===== src/rtl/dmem_port_arbiter.sv =====
// Round-robin arbiter sharing one 128-bit line data memory between fetch (port 0) and load/store (port 1).
// Reads hold the address across the memory's refresh period; writes issue a single-cycle word strobe.
module dmem_port_arbiter #(
    parameter int unsigned MEM_LATENCY = 4,
    parameter int unsigned MEM_BYTES   = 1024
) (
    input  logic         CLk,
    input  logic         reset,
    input  logic         req0,
    input  logic         req1,
    input  logic         we0,
    input  logic         we1,
    input  logic [31:0]  addr0,
    input  logic [31:0]  addr1,
    input  logic [31:0]  wdata0,
    input  logic [31:0]  wdata1,
    output logic         ack0,
    output logic         ack1,
    output logic         err0,
    output logic         err1,
    output logic [127:0] rdata0,
    output logic [127:0] rdata1,
    output logic [31:0]  mem_address,
    output logic [31:0]  mem_inputData,
    output logic         mem_writeMem,
    input  logic [127:0] mem_data,
    output logic         busy
);

    localparam int unsigned CNT_W = $clog2(MEM_LATENCY + 1);

    typedef enum logic [2:0] {
        IDLE,
        RD_WAIT,
        WR_PULSE,
        ACK,
        TURN
    } state_t;

    state_t           state;
    logic [CNT_W-1:0] cnt;
    logic             last_grant;
    logic             port_q;

    logic             gnt_valid;
    logic             gnt_port;
    logic             gnt_we;
    logic [31:0]      gnt_addr;
    logic [31:0]      gnt_wdata;
    logic [32:0]      gnt_last_byte;
    logic             gnt_illegal;

    // Winner selection and range check; 33-bit sum so a high address cannot wrap into range.
    always_comb begin
        gnt_valid = req0 | req1;
        gnt_port  = 1'b0;
        if (req0 && req1) begin
            gnt_port = ~last_grant;
        end else if (req1) begin
            gnt_port = 1'b1;
        end
        gnt_we        = gnt_port ? we1 : we0;
        gnt_addr      = gnt_port ? addr1 : addr0;
        gnt_wdata     = gnt_port ? wdata1 : wdata0;
        gnt_last_byte = {1'b0, gnt_addr} + (gnt_we ? 33'd3 : 33'd15);
        gnt_illegal   = gnt_last_byte > 33'(MEM_BYTES - 1);
    end

    always_ff @(posedge CLk or posedge reset) begin
        if (reset) begin
            state         <= IDLE;
            cnt           <= '0;
            last_grant    <= 1'b1;
            port_q        <= 1'b0;
            ack0          <= 1'b0;
            ack1          <= 1'b0;
            err0          <= 1'b0;
            err1          <= 1'b0;
            rdata0        <= '0;
            rdata1        <= '0;
            mem_address   <= '0;
            mem_inputData <= '0;
            mem_writeMem  <= 1'b0;
            busy          <= 1'b0;
        end else begin
            ack0         <= 1'b0;
            ack1         <= 1'b0;
            err0         <= 1'b0;
            err1         <= 1'b0;
            mem_writeMem <= 1'b0;

            case (state)
                IDLE: begin
                    if (gnt_valid) begin
                        last_grant    <= gnt_port;
                        port_q        <= gnt_port;
                        mem_address   <= gnt_addr;
                        mem_inputData <= gnt_wdata;
                        busy          <= 1'b1;
                        if (gnt_illegal) begin
                            state <= ACK;
                            ack0  <= ~gnt_port;
                            ack1  <= gnt_port;
                            err0  <= ~gnt_port;
                            err1  <= gnt_port;
                        end else if (gnt_we) begin
                            state        <= WR_PULSE;
                            mem_writeMem <= 1'b1;
                        end else begin
                            state <= RD_WAIT;
                            cnt   <= '0;
                        end
                    end
                end

                // Address has been stable across a full refresh period by the time cnt reaches the latency.
                RD_WAIT: begin
                    cnt <= cnt + CNT_W'(1);
                    if (cnt == CNT_W'(MEM_LATENCY)) begin
                        state <= ACK;
                        ack0  <= ~port_q;
                        ack1  <= port_q;
                        if (port_q) begin
                            rdata1 <= mem_data;
                        end else begin
                            rdata0 <= mem_data;
                        end
                    end
                end

                WR_PULSE: begin
                    state <= ACK;
                    ack0  <= ~port_q;
                    ack1  <= port_q;
                end

                ACK: begin
                    state <= TURN;
                end

                // Dead cycle lets a registered requester drop req before the next arbitration.
                TURN: begin
                    state <= IDLE;
                    busy  <= 1'b0;
                end

                default: begin
                    state <= IDLE;
                    busy  <= 1'b0;
                end
            endcase
        end
    end

endmodule


===== config.mk =====
export PLATFORM = ihp-sg13g2
export DESIGN_NAME = dmem_port_arbiter
export DESIGN_NICKNAME = d
export VERILOG_FILES = /design/src/rtl/dmem_port_arbiter.sv
export SDC_FILE = /design/constraint.sdc
export NUM_CORES = 1
export LEC_CHECK = 0
export ABC_AREA = 0
export BUFFER_PORTS_ARGS = -buffer_cell sg13g2_buf_2
export CORE_MARGIN = 17
export CORE_UTILIZATION = 45
export DETAILED_ROUTE_END_ITERATION = 6
export GPL_ROUTABILITY_DRIVEN = 1
export PLACE_DENSITY = 0.75
export SLEW_MARGIN = 20
export SYNTH_ARGS = -nofsm -noshare
export SYNTH_HDL_FRONTEND = slang
export SYNTH_SLANG_ARGS = --single-unit

===== constraint.sdc =====
create_clock -name CLk -period 9.45 [get_ports CLk]
set_input_delay 0.4725 -clock CLk [delete_from_list [all_inputs] [get_ports CLk]]
set_output_delay 0.4725 -clock CLk [all_outputs]
set_load 0.1 [all_outputs]

==> results.yml, run 1 <==
synthesis:
  ys_seq_area_frac: 0.642
  ys.flop_type: "dfrbpq_1"
  syn-num-nets: 1137
  ys_warn_count: 1
  syn_inst: 875
  yosysMostFrequentCell: "mux2_1"
  synthTopCellsByArea: "dfrbpq_1 (64%), mux2_1 (27%), buf_16 (1.8%)"
  synth_area_um2: 25500
  synth_cell_types: 31
  ys_ff_latch: 334
  synth_top_area_frac: 0.642
  synth_area_leader_cell: "dfrbpq_1"
  ys_top_cells_by_count: "mux2_1 (382), dfrbpq_1 (334), buf_4 (19)"
  avgSynthCellArea_um2: 29.1
floorplan:
  initial_core_util: 0.458
  die_area_um2: 74000
  core.rowCount: 62
  taps: 0
  ios: 588
  die_h_um: 272
  core_um2: 55700
  die-width_um: 272
cts:
  htreeDepth: 3
  root_buffer: "buf_8"
  postCtsSetupRepairBufs: 0
  cts_sinks: 334
  clk_pin_slew_ps: 30
  post_cts_resized: 0
  clock_latency_ps: 310
  clockBufferDepth: 3
  tritoncts: "done"
  cts.hold.buffers_added: 0
  cts_buffers: 51
sta:
  worst_slew_pin_slew_ps: 537
  fin_tns_setup_ps: 0
  max_freq_mhz: 491
  setup_viol: 0
  max_slew_margin: 0.786
  rsz0062_at_grt: "no"
  finClkSkew_ps: 6.30
  fin_ws_ps: 7410
  drv_fanout: 0
  hold_viol_final: 0
  finalCriticalPeriod_ps: 2040
  slew_violations: 0
  fin_crit_sh: 0.215
drt:
  dr_total_vias: 9353
  drt_wl_total_um: 60400
  vias_per_cell: 5.90
  postRouteAntennaNets: 0
  drtIter0Drc: 403
  wl_per_cell_um: 38.1
  firstDrtPassIters: 4
  drc: 0
global_route:
  antenna_found_initial: 0
  grt_overflow: 0
  grt_pass1_vias: 10800
  grt_pass1_wl_um: 85200
  grtUsageTotal: 0.101
  grt_max_degree: 9
run_status:
  outcome: "completed"
placed_design:
  place_hpwl_um: 50400
  io_buffers: 587
  gp_congestion: 0.658
  place_area_um2: 30500
  dp_slack_ps: 7200
critical_path:
  worstPathMaxFanout: 8
  cp.arrival_ps: 2220
  worst_ep_required_time_ps: 9640
  path_class: "flip-flop to flip-flop"
  reg2reg_depth: 7
  start_kind: "flip-flop"
  cp-end-kind: "flip-flop"
power_and_ir_drop:
  p_comb_frac: 0.458
  total_power_mw: 8.02
  p_leak_nw: 1710
  switching_share: 0.434
  clkPwrFrac: 0.151
  vdd_drop_max_v: 0.00222
  powerDensity_nw_per_um2: 244
  p_seq_frac: 0.392
  p_int_mw: 4.54
  power.switching_mw: 3.49
final_layout:
  syn2layout_area_growth_pct: 29.0
  stdcell_area_um2: 32900
  n_antenna_cell: 0
  fillers: 2711
  final_util: 0.591
  drive_above_1_share: 0.409
  fin_nets: 1843
job:
  maxCapViolCount: 0
worst_hold_path:
  hp-class: "flip-flop to flip-flop"
  hold_depth: 2
-- layout by cell type (no fill, tap or decap), types with 9 or more instances in the layout --
cell and n:
a21oi_1 12, mux2_1 382, buf_8 9, nor4_1 9
buf_2 587, nor2_1 11, dfrbpq_1 334, o21ai_1 10
buf_16 48, buf_1 115, nand2_1 14
-- worst max-delay path, stage by stage (launching register included) --
cell and delay (ps):
dfrbpq_1 230, inv_2 60, nor3_2 180, nand3_1 500
buf_1 290, buf_1 230, buf_1 230, mux2_1 190
-- worst paths after layout --
kind                                 from        endpoint  slack [ps]
setup / recovery                 state[0]      rdata1[92]        7410
hold / removal             mem_address[2]  mem_address[2]         290
setup reg to reg                 state[0]      rdata1[92]        7410
hold reg to reg            mem_address[2]  mem_address[2]         290
max in group asynchronous           reset       rdata1[3]        7760
min in group asynchronous           reset      rdata1[60]         530
-- metrics by stage --
stage | std cells | hold slack, ps
5_1_grt | 1586 | 293
4_1_cts | 1586 | 287
2_1_floorplan | 875 | 274
3_3_place_gp | 1528 | 277
3_5_place_dp | 1528 | 280
6_report | 1586 | 286
-- flip-flops by register name (all words and copies together) (netlist names) --
signal	count
ack0	1
ack1	1
busy	1
cnt	3
err0	1
err1	1
last_grant	1
mem_address	32
mem_inputData	32
mem_writeMem	1
port_q	1
rdata0	128
rdata1	128
state	3
-- cells by family after synthesis --
group                     Yosys count  share of synthesized area
DFF                               334                      0.642
AOI/OAI and AO/OA                  28                     0.0110
xor gates and xnor gates            3                    0.00171
and+or+nand+nor                    72                     0.0265
muxes                             382                      0.272
buffers and inverters              56                     0.0475
-- per-layer routing --
layer   track usage  routed length [µm]  vias up  share of wire
Metal2        0.213               27900     4414           0.46
Metal3        0.190               31500      118           0.52
Metal4     0.000347                 934        0          0.015
Metal5            0                   0        -              0
Metal1            -                   -     4821              -
-- layout make-up --
class / count / area (µm²) / area share
Clock inverter: 1 / 7.26 / 0.000221
Multi-Input combinational cell: 485 / 7930 / 0.241
Inverter: 7 / 39.9 / 0.00121
Sequential cell: 334 / 16400 / 0.498
Timing Repair Buffer: 702 / 6160 / 0.187
Clock buffer: 57 / 2390 / 0.0727
-- power groups by stage --
stage          registers, mW  logic (mW)  clock network, mW
2_1_floorplan           5.43       0.680                  0
3_3_place_gp            3.14        3.65                  0
3_5_place_dp            3.15        3.68                  0
4_1_cts                 3.15        3.68               1.22
5_1_grt                 3.20        3.77               1.27
6_report                3.14        3.67               1.21
(Power assumes the default switching activity.)
==> run 2: changes to the inputs <==
PLACE_DENSITY = 0.78   (was 0.75)
clock period = 1.7 ns   (was 9.45 ns; I/O delays follow)
==> run 2 against run 1 <==
Register-to-register slack worse by 7300 ps; clock skew up 1.5 ps; final area up 7.3%; via count is 13% higher; critical endpoint is now rdata0[28]; cell count is 9.6% higher; worst hold slack got worse by 230 ps; flip-flop and latch count unchanged; die area is the same; maximum frequency is 30% higher; global-route usage increased by 1.5 points; clock power rose to 5.6 times the previous value; largest power group unchanged; setup slack worse by 7300 ps.
==> results.yml, run 2 (synthesized netlist as in run 1, its figures left out) <==
critical_path:
  cp-end-kind: "flip-flop"
  worstPathMaxFanout: 8
  crit_slowest_cell: "dfrbpq_1"
  slowest_delay_ps: 220
  cp_top_family: "buffers and inverters"
  path_class: "flip-flop to flip-flop"
  path_buf_inv: 5
  path_cells: "inv_2, nor3_2, nand2_1, nor2_2, buf_8, buf_8, buf_1, buf_2, mux2_1"
  cpMostUsedCell: "buf_8"
  start_kind: "flip-flop"
  cp.arrival_ps: 1760
  worst_ep_required_time_ps: 1890
placed_design:
  dp_cells: 1552
  dp_slack_ps: 67.9
  io_buffers: 587
  gp_congestion: 0.664
  place_area_um2: 30800
  place_hpwl_um: 51300
cts:
  root_buffer: "buf_8"
  htreeDepth: 3
  tritoncts: "done"
  clockBufferDepth: 3
  clk_pin_slew_ps: 30
  cts_sinks: 334
  cts_buffers: 51
  clock_latency_ps: 320
sta:
  finalCriticalPeriod_ps: 1570
  max_freq_mhz: 636
  fin_tns_setup_ps: 0
  slew_violations: 0
  finClkSkew_ps: 7.84
  hold_viol_final: 0
  drv_fanout: 0
  fin_ws_ps: 128
  rsz0062_at_grt: "no"
  max_slew_margin: 0.887
  setup_viol: 0
  holdWs_ps: 56.1
  fin_crit_sh: 0.924
  worst_slew_pin_slew_ps: 284
drt:
  wl_per_cell_um: 39.5
  drt_wl_total_um: 68600
  drtIter0Drc: 557
  firstDrtPassIters: 4
  dr_total_vias: 10500
  drc: 0
  postRouteAntennaNets: 0
  vias_per_cell: 6.06
floorplan:
  initial_core_util: 0.458
  taps: 0
  die_h_um: 272
  die_area_um2: 74000
  die-width_um: 272
  core.rowCount: 62
  core_um2: 55700
  ios: 588
final_layout:
  final_cell_mix: "buf_2 (607), mux2_1 (382), dfrbpq_1 (334)"
  syn2layout_area_growth_pct: 38.4
  finalNonFillerCells: 1739
  drive_above_1_share: 0.390
  reg.largest.list: "rdata0 x128, rdata1 x128"
  fin_nets: 1996
  n_antenna_cell: 0
  final_common_cell: "buf_2"
  stdcell_area_um2: 35300
  final_util: 0.634
global_route:
  grt_max_degree: 9
  grt_overflow: 0
  grt_pass1_vias: 11700
  antenna_found_initial: 0
  grtUsageTotal: 0.116
  grt_pass1_wl_um: 97300
power_and_ir_drop:
  powerDensity_nw_per_um2: 1280
  p_leak_nw: 1640
  vdd_drop_max_v: 0.0288
  total_power_mw: 45.3
worst_hold_path:
  hp-class: "primary input to flip-flop"
run_status:
  outcome: "completed"
job:
  maxCapViolCount: 0
## run 2: cell types whose count changed in the layout (fill, tap and decap cells not counted), sizes merged
cell	before	now
buf	759	783
dlygate4sd3	0	129
## run 2: repair_timing
item,CTS,global route
gates resized for setup,0,3
hold endpoints to repair,253,0
setup buffers,0,0
setup endpoints to repair,0,16
hold buffers,129,0
## run 2: final cells by class
class	instances	area, µm²
flip-flops and latches	334	16400
fillers	2375	20400
repair buffers	855	8560
multi-input cells	485	7930
clock buffers	57	2390
clock inverters	1	7.26
inverters	7	52.6
## run 2: worst paths after layout
kind / startpoint / to / slack (ps) / depth (start not counted)
hold reg to reg: mem_address[2] / mem_address[2] / 290 / 2
setup reg to reg: state[0] / rdata0[28] / 130 / 9
max in group asynchronous: reset / rdata1[109] / 980 / 5
hold / removal: wdata1[29] / mem_inputData[29] / 60 / 3
setup / recovery: state[0] / rdata0[28] / 130 / 9
min in group asynchronous: reset / mem_address[26] / 130 / 3
## run 2: routing by layer
| layer | global-route usage | wire, µm |
|---|---|---|
| Metal2 | 0.257 | 32500 |
| Metal3 | 0.206 | 34300 |
| Metal4 | 0.000925 | 1370 |
| Metal5 | 0.00224 | 401 |
## run 2: report_power, final
part           switching [mW]  internal (mW)
clock network            2.30           4.47
registers                1.62           16.0
logic                    15.9           4.98
total                    19.8           25.4
## run 2: worst reg2reg max path, stage by stage (launching register included)
cell and delay (ps):
dfrbpq_1 220, inv_2 60, nor3_2 180, nand2_1 100, nor2_2 90, buf_8 110, buf_8 80, buf_1 190
buf_2 220, mux2_1 200
==> run 3: changes to the inputs <==
GPL_ROUTABILITY_DRIVEN = 0   (was 1)
PLACE_DENSITY = 0.88   (was 0.78)
==> run 3 against run 2 <==
Maximum frequency grew 4.3%; critical endpoint is now rdata0[115]; largest cell class unchanged; worst hold slack got worse by 8.6 ps; clock skew rose by 8.7 ps; non-clock buffer count up 1; clock power is 1% higher; die area unchanged; register-to-register slack improved by 60 ps.
==> results.yml, run 3 (synthesized netlist as in run 1, its figures left out) <==
drt:
  drtIter0Drc: 851
  drt_wl_total_um: 74700
  wl_per_cell_um: 42.9
  firstDrtPassIters: 4
  dr_total_vias: 11200
  postRouteAntennaNets: 0
  dr_wl_metal3_um: 34500
  vias_per_cell: 6.41
  wl_metal4_um: 3270
  drc: 0
  wl_metal2_um: 36800
power_and_ir_drop:
  p_seq_frac: 0.388
  p_leak_nw: 1660
  p_comb_frac: 0.462
  clkPwrFrac: 0.150
  vdd_drop_max_v: 0.0133
  total_power_mw: 45.7
  powerDensity_nw_per_um2: 1290
  switching_share: 0.444
  power.switching_mw: 20.3
  p_int_mw: 25.4
sta:
  max_freq_mhz: 663
  slew_violations: 0
  drv_fanout: 0
  fin_tns_setup_ps: 0
  fin_crit_sh: 0.887
  rsz0062_at_grt: "no"
  hold_viol_final: 0
  finalCriticalPeriod_ps: 1510
  finClkSkew_ps: 16.5
  worst_slew_pin_slew_ps: 291
  holdWs_ps: 47.5
  max_slew_margin: 0.884
  setup_viol: 0
floorplan:
  taps: 0
  die_h_um: 272
  ios: 588
  core.rowCount: 62
  die-width_um: 272
  die_area_um2: 74000
  core_um2: 55700
  initial_core_util: 0.458
global_route:
  antenna_found_initial: 0
  grt_max_degree: 9
  grt_pass1_wl_um: 105000
  grtUsageTotal: 0.126
  grt_overflow: 0
  grt_pass1_vias: 11700
cts:
  root_buffer: "buf_8"
  cts_buffers: 51
  clock_latency_ps: 330
  clockBufferDepth: 3
  htreeDepth: 3
  tritoncts: "done"
  cts_sinks: 334
  clk_pin_slew_ps: 30
critical_path:
  start_kind: "flip-flop"
  path_class: "flip-flop to flip-flop"
  cpMostUsedCell: "buf_2"
  worstReg2RegStart: "state[0]"
  cp.arrival_ps: 1700
  r2r_slack_ps: 190
  path_cells: "inv_2, nor3_2, nand2_1, nor2_2, buf_8, buf_4, buf_2, buf_2, mux2_1"
  cp-end-kind: "flip-flop"
  startpoint: "state[0]"
  worstPathMaxFanout: 8
  worst_ep_required_time_ps: 1900
  slowest_delay_ps: 230
  path_buf_inv: 5
  crit_slowest_cell: "dfrbpq_1"
  cp_top_family: "buffers and inverters"
final_layout:
  fillers: 2265
  reg.largest.list: "rdata0 x128, rdata1 x128"
  final_common_cell: "buf_2"
  final_util: 0.635
  syn2layout_area_growth_pct: 38.6
  n_antenna_cell: 0
  finalNonFillerCells: 1740
  fin_nets: 1997
  final_cell_mix: "buf_2 (617), mux2_1 (382), dfrbpq_1 (334)"
  drive_above_1_share: 0.395
worst_hold_path:
  hp-class: "primary input to flip-flop"
  hp-start: "wdata1[22]"
job:
  maxCapViolCount: 0
placed_design:
  dp_cells: 1553
  io_buffers: 587
  place_hpwl_um: 51800
run_status:
  outcome: "completed"
==> run 3: path summary, 6_finish.rpt <==
| check | to | cells after the start |
|---|---|---|
| worst min-delay path | mem_inputData[22] | 3 |
| max in group asynchronous | rdata1[112] | 5 |
| worst max register to register | rdata0[115] | 9 |
| worst min register to register | busy | 2 |
| worst max-delay path | rdata0[115] | 9 |
| min in group asynchronous | rdata0[48] | 3 |
==> run 3: what timing repair did <==
| action | in CTS | in global routing |
|---|---|---|
| hold buffers | 129 | 0 |
| gates resized for setup | 0 | 1 |
| endpoints found under the hold margin | 254 | 0 |
| endpoints found under the setup margin | 0 | 8 |
| setup buffers | 0 | 0 |
==> run 3: tightest hold or removal path: stages <==
cell    delay [ps]
buf_2           50
mux2_1          80
mux2_1          80
==> run 3: final cells by class <==
cell class | instances | area (µm²) | area share
Sequential cell | 334 | 16400 | 0.463
Timing Repair Buffer | 856 | 8600 | 0.243
Multi-Input combinational cell | 485 | 7930 | 0.224
Inverter | 7 | 52.6 | 0.00149
Clock inverter | 1 | 7.26 | 0.000205
Clock buffer | 57 | 2390 | 0.0676
==> run 3: per-layer routing <==
layer   share of wire  up-vias  track usage
Metal1              -     5148            -
Metal2           0.49     5536        0.301
Metal3           0.46      458        0.205
Metal4          0.044        9      0.00694
Metal5        0.00087        -            0
==> run 3: power by group through the flow <==
stage | clock, mW | sequential (mW) | combinational [mW]
CTS | 6.77 | 17.6 | 20.8
global placement | 0 | 17.5 | 20.3
floorplan | 0 | 29.9 | 3.78
detailed placement | 0 | 17.6 | 20.5
global route | 7.14 | 18.0 | 21.6
finish | 6.87 | 17.7 | 21.1
==> run 3: through the flow <==
step,instance area (µm²),setup slack (ps)
floorplan,25500,586
global placement,30800,316
detailed placement,30800,159
CTS,35300,101
global route,35300,71.6
finish,35300,193
